$ cat config.mk
export PLATFORM = ihp-sg13g2
export DESIGN_NAME = mem_arbiter
export DESIGN_NICKNAME = d
export VERILOG_FILES = /design/src/rtl/mem_arbiter_pkg.sv /design/src/rtl/mem_arbiter_rr_pick.sv /design/src/rtl/mem_arbiter.sv
export SDC_FILE = /design/constraint.sdc
export NUM_CORES = 1
export LEC_CHECK = 0
export BUFFER_PORTS_ARGS = -buffer_cell sg13g2_buf_2
export CORE_MARGIN = 30
export CORE_UTILIZATION = 35
export DETAILED_ROUTE_END_ITERATION = 12
export MAX_ROUTING_LAYER = Metal4
export PLACE_DENSITY = 0.66
export SKIP_CTS_REPAIR_TIMING = 1
export SYNTH_ARGS = -nofsm -noshare
export SYNTH_HDL_FRONTEND = slang
export SYNTH_SLANG_ARGS = --single-unit
$ cat constraint.sdc
create_clock -name clk -period 2.7 [get_ports clk]
set_clock_uncertainty 0.2 [all_clocks]
set_input_delay 0.135 -clock clk [delete_from_list [all_inputs] [get_ports clk]]
set_output_delay 0.135 -clock clk [all_outputs]
set_load 0.1 [all_outputs]
$ cat src/rtl/mem_arbiter_pkg.sv
// ============================================================================
// mem_arbiter_pkg : shared types and constants for the memory-unit arbiter
// Revision        : 1.0
// ============================================================================
`default_nettype none

package mem_arbiter_pkg;

    localparam int MEM_ADDR_W = 16;
    localparam int MEM_DATA_W = 32;

    localparam logic [1:0] MEM_FUNC_NOP = 2'b00;
    localparam logic [1:0] GET_CONTENTS = 2'b01;
    localparam logic [1:0] SET_CONTENTS = 2'b10;

    localparam int REQ_TRAVERSAL = 0;
    localparam int REQ_EXECUTE   = 1;
    localparam int REQ_CELL      = 2;
    localparam int REQ_INCR      = 3;

    typedef enum logic [1:0] {
        S_IDLE  = 2'd0,
        S_ISSUE = 2'd1,
        S_WAIT  = 2'd2,
        S_DONE  = 2'd3
    } state_t;

endpackage

`default_nettype wire

$ cat src/rtl/mem_arbiter_rr_pick.sv
// ============================================================================
// rr_pick : combinational round-robin winner select with lock override
// Revision: 1.0
// ============================================================================
`default_nettype none

module rr_pick
    import mem_arbiter_pkg::*;
#(
    parameter int NUM_REQ = 4,
    parameter int IDX_W   = 2
) (
    input  logic [NUM_REQ-1:0] req_i,
    input  logic [IDX_W-1:0]   last_owner_i,
    input  logic               lock_i,
    output logic               valid_o,
    output logic [IDX_W-1:0]   winner_idx_o,
    output logic [NUM_REQ-1:0] winner_oh_o
);

    logic [IDX_W-1:0] cand;
    logic             found;

    always_comb begin
        winner_idx_o = last_owner_i;
        found        = 1'b0;
        cand         = '0;
        if (lock_i && req_i[last_owner_i]) begin
            found = 1'b1;
        end else begin
            // Search starts one past the previous owner so it gets lowest priority.
            for (int i = 1; i <= NUM_REQ; i++) begin
                cand = IDX_W'((int'(last_owner_i) + i) % NUM_REQ);
                if (!found && req_i[cand]) begin
                    found        = 1'b1;
                    winner_idx_o = cand;
                end
            end
        end
        valid_o     = found;
        winner_oh_o = found ? (NUM_REQ'(1) << winner_idx_o) : '0;
    end

endmodule

`default_nettype wire

$ cat src/rtl/mem_arbiter.sv
// ============================================================================
// mem_arbiter : round-robin arbiter sharing one memory unit among requesters
// Revision    : 1.0
// ============================================================================
`default_nettype none

module mem_arbiter
    import mem_arbiter_pkg::*;
#(
    parameter int NUM_REQ = 4,
    parameter int TIMEOUT = 255
) (
    input  logic                            clk,
    input  logic                            rst,
    input  logic [NUM_REQ-1:0]              req,
    input  logic [NUM_REQ-1:0]              req_lock,
    input  logic [2*NUM_REQ-1:0]            req_func,
    input  logic [NUM_REQ*MEM_ADDR_W-1:0]   req_addr1,
    input  logic [NUM_REQ*MEM_ADDR_W-1:0]   req_addr2,
    input  logic [NUM_REQ*MEM_DATA_W-1:0]   req_wdata,
    output logic [NUM_REQ-1:0]              gnt,
    output logic [NUM_REQ-1:0]              done,
    output logic                            err,
    output logic [MEM_DATA_W-1:0]           rdata1,
    output logic [MEM_DATA_W-1:0]           rdata2,
    output logic                            mem_execute,
    output logic [1:0]                      mem_func,
    output logic [MEM_ADDR_W-1:0]           address1,
    output logic [MEM_ADDR_W-1:0]           address2,
    output logic [MEM_DATA_W-1:0]           write_data,
    input  logic                            mem_ready,
    input  logic [MEM_DATA_W-1:0]           read_data1,
    input  logic [MEM_DATA_W-1:0]           read_data2
);

    localparam int IDX_W = (NUM_REQ > 1) ? $clog2(NUM_REQ) : 1;
    localparam int CNT_W = $clog2(TIMEOUT + 1);

    state_t                 state_q, state_d;
    logic [IDX_W-1:0]       last_owner_q;
    logic [NUM_REQ-1:0]     gnt_q;
    logic                   lock_q;
    logic                   err_q;
    logic [1:0]             func_q;
    logic [MEM_ADDR_W-1:0]  addr1_q, addr2_q;
    logic [MEM_DATA_W-1:0]  wdata_q, rdata1_q, rdata2_q;
    logic [CNT_W-1:0]       cnt_q;

    logic                   pick_valid;
    logic [IDX_W-1:0]       pick_idx;
    logic [NUM_REQ-1:0]     pick_oh;
    logic                   timeout_hit;

    logic [1:0]             func_a  [NUM_REQ];
    logic [MEM_ADDR_W-1:0]  addr1_a [NUM_REQ];
    logic [MEM_ADDR_W-1:0]  addr2_a [NUM_REQ];
    logic [MEM_DATA_W-1:0]  wdata_a [NUM_REQ];

    for (genvar g = 0; g < NUM_REQ; g++) begin : g_unpack
        assign func_a[g]  = req_func[2*g +: 2];
        assign addr1_a[g] = req_addr1[g*MEM_ADDR_W +: MEM_ADDR_W];
        assign addr2_a[g] = req_addr2[g*MEM_ADDR_W +: MEM_ADDR_W];
        assign wdata_a[g] = req_wdata[g*MEM_DATA_W +: MEM_DATA_W];
    end

    rr_pick #(
        .NUM_REQ (NUM_REQ),
        .IDX_W   (IDX_W)
    ) u_rr_pick (
        .req_i        (req),
        .last_owner_i (last_owner_q),
        .lock_i       (lock_q),
        .valid_o      (pick_valid),
        .winner_idx_o (pick_idx),
        .winner_oh_o  (pick_oh)
    );

    // The counter holds the number of WAIT cycles already spent.
    assign timeout_hit = (cnt_q == CNT_W'(TIMEOUT - 1));

    always_ff @(posedge clk) begin
        if (rst) begin
            state_q <= S_IDLE;
        end else begin
            state_q <= state_d;
        end
    end

    always_comb begin
        state_d     = state_q;
        mem_execute = 1'b0;
        mem_func    = MEM_FUNC_NOP;
        done        = '0;
        err         = 1'b0;
        case (state_q)
            S_IDLE: begin
                if (pick_valid) begin
                    state_d = S_ISSUE;
                end
            end
            S_ISSUE: begin
                mem_execute = 1'b1;
                mem_func    = func_q;
                state_d     = S_WAIT;
            end
            S_WAIT: begin
                if (mem_ready || timeout_hit) begin
                    state_d = S_DONE;
                end
            end
            S_DONE: begin
                done    = gnt_q;
                err     = err_q;
                state_d = S_IDLE;
            end
            default: state_d = S_IDLE;
        endcase
    end

    always_ff @(posedge clk) begin
        if (rst) begin
            last_owner_q <= IDX_W'(NUM_REQ - 1);
            gnt_q        <= '0;
            lock_q       <= 1'b0;
            err_q        <= 1'b0;
            func_q       <= MEM_FUNC_NOP;
            addr1_q      <= '0;
            addr2_q      <= '0;
            wdata_q      <= '0;
            rdata1_q     <= '0;
            rdata2_q     <= '0;
            cnt_q        <= '0;
        end else begin
            case (state_q)
                S_IDLE: begin
                    if (pick_valid) begin
                        gnt_q   <= pick_oh;
                        lock_q  <= req_lock[pick_idx];
                        func_q  <= func_a[pick_idx];
                        addr1_q <= addr1_a[pick_idx];
                        addr2_q <= addr2_a[pick_idx];
                        wdata_q <= wdata_a[pick_idx];
                        err_q   <= 1'b0;
                        cnt_q   <= '0;
                    end
                end
                S_WAIT: begin
                    cnt_q <= cnt_q + CNT_W'(1);
                    // A response in the final cycle wins over the timeout.
                    if (mem_ready) begin
                        rdata1_q <= read_data1;
                        rdata2_q <= read_data2;
                    end else if (timeout_hit) begin
                        err_q <= 1'b1;
                    end
                end
                S_DONE: begin
                    last_owner_q <= pick_idx_of(gnt_q);
                    gnt_q        <= '0;
                    cnt_q        <= '0;
                end
                default: ;
            endcase
        end
    end

    function automatic logic [IDX_W-1:0] pick_idx_of(input logic [NUM_REQ-1:0] oh);
        logic [IDX_W-1:0] idx;
        idx = '0;
        for (int i = 0; i < NUM_REQ; i++) begin
            if (oh[i]) begin
                idx = IDX_W'(i);
            end
        end
        return idx;
    endfunction

    assign gnt        = gnt_q;
    assign rdata1     = rdata1_q;
    assign rdata2     = rdata2_q;
    assign address1   = addr1_q;
    assign address2   = addr2_q;
    assign write_data = wdata_q;

endmodule

`default_nettype wire

== After elaboration in Yosys (flattened, before gate mapping) ==
Index checks and enable logic that the tools add are counted.
Storage, ports and cells
  memories: 0
  output and inout port bits: 140
  word-level logic and storage cells: 107
  register bits: 148
  bits in read-only memories: 0
  input port bits: 339
  memory bits (writable): 0
  latch bits: 0
Cells by class
  shift operators: 1
  multiply operators: 0
  $add $sub $neg: 5
  bitwise logic cells: 1
  equal/unequal tests: 8
  reduce and logical (&&, ||, !) cells: 18
  $lt $le $gt $ge: 7
  divide/modulo/power cells: 0
  multiplexer cells: 55
Operator list (count)
  16-bit binary-select mux with 2-bit select: 2
  32-bit binary-select mux with 2-bit select: 1
  16-bit two-way mux: 4
  32-bit two-way mux: 2
  2-bit two-way mux: 12
  8-bit case mux with 3 select lines: 1
  1-bit two-way mux: 20
  2-bit by 3-bit < comparator with 1-bit output (second input constant): 6
  1-bit binary-select mux with 2-bit select: 6
  2-bit AND reduction: 5
  8-bit by 1-bit adder with 8-bit output (second input constant): 1
  8-bit equality test (second input constant): 1
  4-bit two-way mux: 2
  8-bit two-way mux: 1
  2-bit != test (second input constant): 4
  2-bit case mux with 4 select lines: 1
  4-bit case mux with 2 select lines: 1
  2-bit by 1-bit adder with 2-bit output (second input constant): 2
  2-bit adder (second input constant): 2
  2-bit binary-select mux with 2-bit select: 1
  2-bit equality test (second input constant): 2
  1-bit logical AND: 4
  4-bit AND reduction: 1
  2-bit nonzero test: 2
  9 further kinds: 11

== Longest topological paths before layout ==
Gate-level depths: netlist of run 1.
  word-level depth: 21
  gate-level depth with buffers: 10
  depth with buffers taken out: 6

== Hierarchy ==
A second synthesis of run 1 with hierarchy kept.
Unflattened totals
  cell total of the unflattened synthesis: 735
  area, all modules: 16140.7 µm²
Modules (own cells, without submodules)
  mem_arbiter: cells an instance 697, area each 15761.5 µm², seq. area each 7250.3 µm², times used 1
  rr_pick: cells an instance 38, area each 379.2 µm², seq. area each 0.0 µm², times used 1

== Least setup slack after synthesis of run 1 ==
No wires, ideal clock.
  kind: register to output
  start point: register state_q[0]
  end point: output mem_func[0]
  path slack: 0.861 ns
  arrival time: 1.504 ns
  data required time: 2.365 ns
  stages on the path, launching flop included: 4
  path buffers: 1
  cell sequence: dfrbpq_1 > buf_1 > nor2b_1 > and2_1
Between the ends
  cells in the longest elaborated chain, start to end: 2
RTL lines
  start: declaration: line mem_arbiter.sv:39  | state_t state_q, state_d;
  start signal: assignment: line mem_arbiter.sv:85  | state_q <= state_d;
  2-bit by 1-bit equality test with 1-bit output: line mem_arbiter.sv:95  | case (state_q)
  2-bit two-way mux: line mem_arbiter.sv:95
  end: declaration: line mem_arbiter.sv:27  | output logic [1:0] mem_func,
No other way between the ends.

== Final worst setup path of run 1 ==
  start point: register last_owner_q[0]
  end point: register addr1_q[3] (netlist: address1[3])
Between the ends
  cells in the longest elaborated chain, start to end: 21
  elaborated cells between the ends (all ways): 39
  classes of those cells: 4 x add/sub; 26 x mux; 1 x bitwise; 8 x reduce/logical
RTL lines
  start: declaration: line mem_arbiter.sv:40  | logic [IDX_W-1:0] last_owner_q;
  start signal: assignment: line mem_arbiter.sv:122  | last_owner_q <= IDX_W'(NUM_REQ - 1);
  start signal: assignment: line mem_arbiter.sv:158  | last_owner_q <= pick_idx_of(gnt_q);
  2-bit by 1-bit adder with 2-bit output: line mem_arbiter_rr_pick.sv:33  | cand = IDX_W'((int'(last_owner_i) + i) % NUM_REQ);
  1-bit binary-select mux with 2-bit select: line mem_arbiter_rr_pick.sv:34  | if (!found && req_i[cand]) begin
  1-bit two-way mux (implied by the code): line mem_arbiter_rr_pick.sv:34
  1-bit two-way mux: line mem_arbiter_rr_pick.sv:34
  1-bit two-way mux: line mem_arbiter_rr_pick.sv:28  | if (lock_i && req_i[last_owner_i]) begin
  1-bit zero test: line mem_arbiter_rr_pick.sv:34
  1-bit logical AND: line mem_arbiter_rr_pick.sv:34
  1-bit two-way mux: line mem_arbiter_rr_pick.sv:34
  [4 not listed]
  1-bit two-way mux: line mem_arbiter_rr_pick.sv:28
  1-bit zero test: line mem_arbiter_rr_pick.sv:34
  1-bit logical AND: line mem_arbiter_rr_pick.sv:34
  2-bit two-way mux: line mem_arbiter_rr_pick.sv:34
  2-bit two-way mux: line mem_arbiter_rr_pick.sv:28
  2-bit NOT with 3-bit output (implied by the code): line mem_arbiter.sv:140  | addr1_q <= addr1_a[pick_idx];
  16-bit binary-select mux with 2-bit select: line mem_arbiter.sv:140
  16-bit two-way mux (implied by the code) (2 in a row): line mem_arbiter.sv:140
  end signal: assignment: line mem_arbiter.sv:140
  end: declaration: line mem_arbiter.sv:45  | logic [MEM_ADDR_W-1:0] addr1_q, addr2_q;
Parallel ways exist; a longest one is shown, timed or not. The select of a mux whose other input is x is not followed.
A chain may end at the register's enable or synchronous reset.

==> flow_summary.json, run 1 <==
{
  "cts_buffer_depth": 3,
  "crit_type": "flop to flop",
  "initial_core_util": 0.354,
  "drt-initial-drc-count": 492,
  "ys.warnings.count": 1,
  "power_uw": 8190,
  "rrSetupSlack_ns": 0.13,
  "violations": "hold timing, fanout limit",
  "fin_crit_sh": 0.953,
  "track_usage": 0.127,
  "synth_seq_cells": 148,
  "clock-root-buffer": "buf_8",
  "std_cell_rows": 54,
  "end_kind": "flop",
  "finalHoldViolations": 1,
  "worstPathArrival_ns": 2.62,
  "dieArea_sq_um": 70700,
  "dp_hpwl_mm": 44.0,
  "path_max_fanout": 7,
  "synth_cell_type_count": 29,
  "overflow": 0,
  "final_cell_mix": "buf_2, dlygate4sd3_1, dfrbpq_1, tiehi, nand2_1",
  "dr.pass1.iters": 4,
  "tightest_slew_ns": 0.405,
  "ant_nets": 0,
  "hold_ws_ns": -0.0161,
  "vdd_drop_max_v": 0.00683,
  "dpl-instance-area_sq_um": 20000,
  "netlist_instances": 726,
  "r2r-start": "last_owner_q[0]",
  "clkPwrFrac": 0.313,
  "wl_per_cell_um": 35.3,
  "drv_slew": 0,
  "die_y_um": 266,
  "whs_endpoint": "address1[7]",
  "cts_tree": "built",
  "worstHoldStart": "req_addr1[7]",
  "sw_frac_of_total": 0.255,
  "n_fill_cell": 2034,
  "setup_viol_count_final": 0,
  "totalWireLength_mm": 57.9,
  "core_sq_um": 41900,
  "cts_buffers": 49,
  "yosys.area.top_type": "dfrbpq_1",
  "numPortBuffers": 478,
  "final_cell_area_sq_um": 25000,
  "antenna_cells": 0,
  "min_period_ns": 2.57,
  "drv_cap": 0,
  "clk_pin_slew_ns": 0.03,
  "combPwrFrac": 0.283,
  "powerDensity_nw_per_um2": 328,
  "synth_top_area_frac": 0.489,
  "fp.dieW_um": 266,
  "via_per_inst": 5.45,
  "drc": 0,
  "grt_first_pass_wirelength_mm": 69.5,
  "clock_latency_ns": 0.36,
  "start_kind": "flop",
  "ios": 479,
  "status": "finished with violations",
  "whs_path_depth": 3,
  "critPathLaunch": "last_owner_q[0]",
  "p_leak_uw": 1.31,
  "reg2reg_depth": 10,
  "cts_max_level": 5,
  "synth_ff_type": "dfrbpq_1",
  "grt_pass1_vias": 8584,
  "r2r-end": "address1[3]",
  "drive_above_1_share": 0.332,
  "slew_headroom": 0.838,
  "p_int_uw": 6090,
  "seqPwrFrac": 0.404,
  "syn_avg_cell_area_sq_um": 20.4,
  "area_growth_pct": 68.3,
  "antenna_found_initial": 0,
  "n_tap_cell": 0,
  "clock.fmax_mhz": 389,
  "syn-cell-area_sq_um": 14800,
  "cts.sinks": 148,
  "drv_fanout": 1,
  "seq_area_frac_synth": 0.489,
  "routabilityCongestion": 0.922,
  "grt_max_degree": 17,
  "final_common_cell": "buf_2",
  "crit_required_ns": 2.74,
  "hp-class": "input port to flop",
  "num_vias": 8942,
  "synth_area_leaders": "dfrbpq_1, mux4_1, nand2_1",
  "switchingPower_uw": 2090,
  "finalNetCount": 1970
}
## sequential cells by signal, summed over array words and instances, names as in the netlist
register	flops
address1	16
err_q	1
last_owner_q	2
gnt	4
address2	16
rdata2	32
func_q	2
lock_q	1
rdata1	32
cnt_q	8
write_data	32
state_q	2
## logic make-up (layout without fill, tap and decap cells)
kind of cell / after synthesis / after routing / synth area share
AO/OA/AOI/OAI: 166 / 166 / 0.119
flip-flops: 148 / 148 / 0.489
multiplexers: 69 / 69 / 0.177
other: 1 / 148 / 0.000489
buffers and inverters: 75 / 843 / 0.0658
XOR/XNOR: 2 / 2 / 0.00196
AND/OR/NAND/NOR: 265 / 265 / 0.147
## synthesized netlist by cell type, drive strengths merged (2+ instances only)
cell type,instances
buf,67
nor2,13
inv,8
dfrbpq,148
o21ai,12
nand2b,3
nand3,4
mux4,69
a21oi,84
nand3b,6
nor2b,9
and2,78
nor4,4
xnor2,2
nor3,5
a21o,68
nand2,141
## how the worst max path moves through the flow
stage | cells after the start | endpoint
final | 10 | address1[3]
after global routing | 10 | address1[3]
after CTS | 9 | address1[15]
after detailed placement | 11 | write_data[31]
after global placement | 11 | address1[3]
after floorplan | 3 | mem_func[0]
## per-stage QoR
stage / setup slack (ns) / util / TNS, ns / cells / hold WS [ns]
floorplan: 0.861 / - / 0 / 873 / 0.0408
global placement: 0.564 / 0.477 / 0 / 1371 / 0.0844
detailed placement: 0.549 / 0.477 / 0 / 1371 / 0.0888
CTS: 0.536 / 0.514 / 0 / 1432 / -0.290
global route: -0.00455 / 0.596 / -0.00455 / 1641 / -0.00487
finish: 0.126 / 0.596 / 0 / 1641 / -0.0161
## layout make-up
| cell class | count | area [sq um] | area share |
|---|---|---|---|
| timing repair buffer | 774 | 8430 | 0.338 |
| tie | 148 | 1070 | 0.0430 |
| sequential | 148 | 7250 | 0.290 |
| multi-input combinational | 502 | 6610 | 0.264 |
| clock buffer | 49 | 1500 | 0.0602 |
| clock inverter | 12 | 65.3 | 0.00262 |
| inverter | 8 | 43.5 | 0.00174 |
## routing by layer
layer / wire length, um / GRT usage
Metal2: 27500 / 0.187
Metal3: 28900 / 0.178
Metal4: 1540 / 0.00322
Metal5: 0 / -
## critical path: stages, from the launching register on
cell           delay (ns)
dfrbpq_1             0.27
mux4_1               0.26
and2_1               0.08
nor4_2               0.14
xnor2_1              0.14
buf_8                0.12
buf_4                0.13
buf_1                0.26
mux4_1               0.30
dlygate4sd3_1        0.40
a21o_1               0.13
## power groups by stage
stage	clock (uW)	combinational, uW	sequential [uW]
global placement	0	1880	3320
global route	2720	2400	3320
detailed placement	0	1890	3330
finish	2570	2320	3300
CTS	2610	1900	3300
floorplan	0	861	3930
(Power assumes the default switching activity.)
==> inputs of run 2 (changes only) <==
- CORE_ASPECT_RATIO: not set -> 1.5
==> flow_summary.json, run 2 (synthesized netlist as in run 1, its figures left out) <==
{
  "path_buf_inv": 6,
  "dp_hpwl_mm": 42.8,
  "combPwrFrac": 0.281,
  "slew_headroom": 0.845,
  "path_max_fanout": 8,
  "finalHoldViolations": 0,
  "finalNetCount": 1976,
  "fin_crit_sh": 0.968,
  "track_usage": 0.124,
  "violations": "fanout limit",
  "grt_max_degree": 17,
  "fp.dieW_um": 228,
  "routabilityCongestion": 0.878,
  "end_kind": "flop",
  "ios": 479,
  "cts_tree": "built",
  "drc": 0,
  "postLayoutCoreUtil": 0.600,
  "switchingPower_uw": 2060,
  "power_uw": 8150,
  "crit_path_max_incr_delay_ns": 0.38,
  "clkPwrFrac": 0.314,
  "clk_pin_slew_ns": 0.03,
  "tightest_slew_ns": 0.390,
  "dr.pass1.iters": 5,
  "drv_cap": 0,
  "die_y_um": 312,
  "clock_latency_ns": 0.37,
  "p_leak_uw": 1.29,
  "sw_frac_of_total": 0.253,
  "final_common_cell": "buf_2",
  "initial_core_util": 0.355,
  "setup_viol_count_final": 0,
  "via_per_inst": 5.31,
  "status": "finished with violations",
  "crit_family": "buffers and inverters",
  "drv_slew": 0,
  "cp_cell_sequence": "dlygate4sd3_1 -> buf_2 -> buf_1 -> mux4_1 -> and2_1 -> nor4_2 -> xnor2_1 -> buf_1 -> buf_1 -> mux4_1 -> a21o_1 -> dlygate4sd3_1",
  "clock.fmax_mhz": 383,
  "crit_type": "input port to flop",
  "dieArea_sq_um": 71200,
  "slowest_stage": "dlygate4sd3_1",
  "num_vias": 8742,
  "antenna_cells": 0,
  "p_int_uw": 6090,
  "worstPathArrival_ns": 2.66,
  "grt_pass1_vias": 8400,
  "min_period_ns": 2.61,
  "overflow": 0,
  "cts_buffers": 49,
  "cts_buffer_depth": 3,
  "drive_above_1_share": 0.330,
  "antenna_found_initial": 0,
  "n_tap_cell": 0,
  "cts.sinks": 148,
  "wl_per_cell_um": 33.3,
  "totalWireLength_mm": 54.8,
  "hold_ws_ns": 0.0782,
  "clock-root-buffer": "buf_8",
  "std_cell_rows": 66,
  "ant_nets": 0,
  "crit_top_cell": "buf_1",
  "hp-class": "input port to flop",
  "final_cell_mix": "buf_2, dlygate4sd3_1, dfrbpq_1, tiehi, nand2_1",
  "crit_required_ns": 2.75,
  "core_sq_um": 41800,
  "seqPwrFrac": 0.405,
  "numPortBuffers": 478,
  "grt_first_pass_wirelength_mm": 68.3,
  "vdd_drop_max_v": 0.00392,
  "powerDensity_nw_per_um2": 325,
  "drt-initial-drc-count": 364,
  "area_growth_pct": 69.1,
  "drv_fanout": 1,
  "cts_max_level": 5,
  "start_kind": "input port"
}
[run 2: cell types whose count changed in the layout (fill, tap and decap cells not counted)]
cell / delta
dlygate4sd3_1: +9
buf_1: -2
buf_4: -2
buf_2: +1
[run 2: per-layer routing]
layer   wire [um]  up-vias  global-route usage
Metal5          0        -                   -
Metal4       1200        0             0.00176
Metal3      28900      168               0.178
Metal2      24700     4141               0.178
Metal1          -     4433                   -
[run 2: path summary, 6_finish.rpt]
path                   start             end  slack (ns)  cells after the start
min reg2reg        rdata2[6]       rdata2[6]        0.09                      2
min                   req[1]        cnt_q[6]        0.08                      6
max reg2reg  last_owner_q[0]  write_data[12]        0.11                      9
max                   req[3]  write_data[12]        0.09                     12
[run 2: per-stage QoR]
stage               cells  instance area (sq um)  worst slack, ns   TNS [ns]
finish               1647                  25100           0.0857          0
global route         1647                  25100        -0.000371  -0.000371
CTS                  1429                  21500            0.450          0
detailed placement   1368                  20000            0.455          0
global placement     1368                  20000            0.499          0
floorplan             873                  15900            0.861          0
[run 2: final cells by class]
class,count,area (sq um)
sequential,148,7250
clock inverter,12,65.3
fill,2000,16700
timing repair buffer,780,8550
clock buffer,49,1500
multi-input combinational,502,6610
inverter,8,43.5
tie,148,1070
[run 2: power by group through the flow]
stage	clock network, uW	logic (uW)	registers [uW]
floorplan	0	861	3930
detailed placement	0	1880	3330
global route	2700	2380	3320
CTS	2600	1890	3310
finish	2560	2290	3300
global placement	0	1870	3320
[run 2: worst register-to-register path: cells and delay by family, from the launching register on]
kind / cells / stage delay, ns
buffers and inverters: 3 / 0.91
muxes: 2 / 0.57
DFF: 1 / 0.28
and+or+nand+nor: 2 / 0.22
xor gates and xnor gates: 1 / 0.17
AOI/OAI and AO/OA: 1 / 0.12
==> inputs of run 3 (changes only) <==
- REMOVE_ABC_BUFFERS: not set -> 1
==> flow_summary.json, run 3 (synthesized netlist as in run 1, its figures left out) <==
{
  "status": "finished with violations",
  "violations": "fanout limit",
  "min_period_ns": 2.64,
  "clock.fmax_mhz": 379,
  "totalWireLength_mm": 64.6,
  "gr-usage-metal3": 0.170,
  "dp_hpwl_mm": 45.0,
  "hp-class": "input port to flop",
  "postLayoutCoreUtil": 0.623,
  "cts_buffer_depth": 3,
  "core_sq_um": 41800,
  "grt_most_used_layer": "Metal2",
  "grt_pass1_vias": 8391,
  "clock_latency_ns": 0.37,
  "numPortBuffers": 478,
  "grt_first_pass_wirelength_mm": 70.7,
  "clk_pin_slew_ns": 0.03,
  "routabilityCongestion": 0.852,
  "vdd_drop_max_v": 0.00431,
  "drv_slew": 0,
  "overflow": 0,
  "ios": 479,
  "track_usage": 0.129,
  "area_growth_pct": 75.5,
  "grt_max_degree": 17,
  "wl_per_cell_um": 37.9,
  "num_vias": 9706,
  "final_cells": 1702,
  "end_kind": "flop",
  "power_uw": 8250,
  "metal2_usage": 0.204,
  "drt-initial-drc-count": 737,
  "final_cell_mix": "buf_2, dlygate4sd3_1, dfrbpq_1, tiehi, nand2_1",
  "slew_headroom": 0.787,
  "cts_buffers": 49,
  "drc": 0,
  "dr.pass1.iters": 6,
  "via_per_inst": 5.70,
  "cts_tree": "built",
  "n_tap_cell": 0,
  "initial_core_util": 0.355,
  "p_leak_uw": 1.26,
  "grt_use_metal4": 0.000972,
  "drv_fanout": 1,
  "std_cell_rows": 66,
  "finalHoldViolations": 0,
  "finalNetCount": 2030,
  "dp_cells": 1370,
  "fp.dieW_um": 228,
  "tightest_slew_ns": 0.534,
  "dieArea_sq_um": 71200,
  "crit_type": "flop to flop",
  "drive_above_1_share": 0.323,
  "final_common_cell": "buf_2",
  "clock-root-buffer": "buf_8",
  "start_kind": "flop",
  "cts.sinks": 148,
  "ant_nets": 0,
  "antenna_found_initial": 1,
  "crit_required_ns": 2.77,
  "drv_cap": 0,
  "worstPathArrival_ns": 2.71,
  "fin_crit_sh": 0.977,
  "die_y_um": 312,
  "powerDensity_nw_per_um2": 317,
  "cts_max_level": 5,
  "setup_viol_count_final": 0,
  "path_max_fanout": 8
}
==> run 3: cell types whose count changed in the layout (fill, tap and decap cells not counted) <==
cell,change
dlygate4sd3_1,+52
buf_1,-5
buf_4,+4
buf_8,+4
antennanp,+1
buf_2,-1
==> run 3: path summary, 6_finish.rpt <==
path,from,endpoint,slack [ns],cells past startpoint
max,last_owner_q[0],address2[13],0.06,9
min,req[2],state_q[0],0.03,4
min reg2reg,rdata1[1],rdata1[1],0.09,2
max reg2reg,last_owner_q[0],address2[13],0.06,9
==> run 3: area by class of cell <==
class	count	area (sq um)
clock inverters	12	65.3
tie cells	148	1070
multi-input cells	502	6610
diodes	1	5.44
flip-flops and latches	148	7250
fillers	1912	15700
repair buffers	834	9500
clock buffers	49	1500
inverters	8	43.5
==> run 3: report_power, final <==
group,total (uW),switching [uW],internal (uW)
sequential,3310,83.6,3230
clock,2600,825,1770
combinational,2330,1240,1090
==> run 3: metrics by stage <==
| stage | instance area (sq um) | setup slack, ns | hold WS [ns] | TNS, ns |
|---|---|---|---|---|
| finish | 26100 | 0.0612 | 0.0336 | 0 |
| global route | 26100 | -0.0349 | 0.0316 | -0.103 |
| CTS | 21600 | 0.366 | -0.311 | 0 |
| detailed placement | 20100 | 0.378 | 0.0915 | 0 |
| global placement | 20100 | 0.389 | 0.0858 | 0 |
| floorplan | 15000 | -3.13 | -0.0123 | -219.74 |
==> run 3: per-layer routing <==
layer / routed length, um / vias to the layer above
Metal5: 0 / -
Metal4: 3040 / 0
Metal3: 30100 / 395
Metal2: 31400 / 4774
Metal1: - / 4537
==> run 3: critical path: stages (launching register included) <==
cell and delay, ns:
dfrbpq_1 0.27, mux4_1 0.27, and2_1 0.09, nor4_2 0.13, xnor2_1 0.45, buf_2 0.23, buf_8 0.12, mux4_1 0.25
dlygate4sd3_1 0.41, a21o_1 0.12
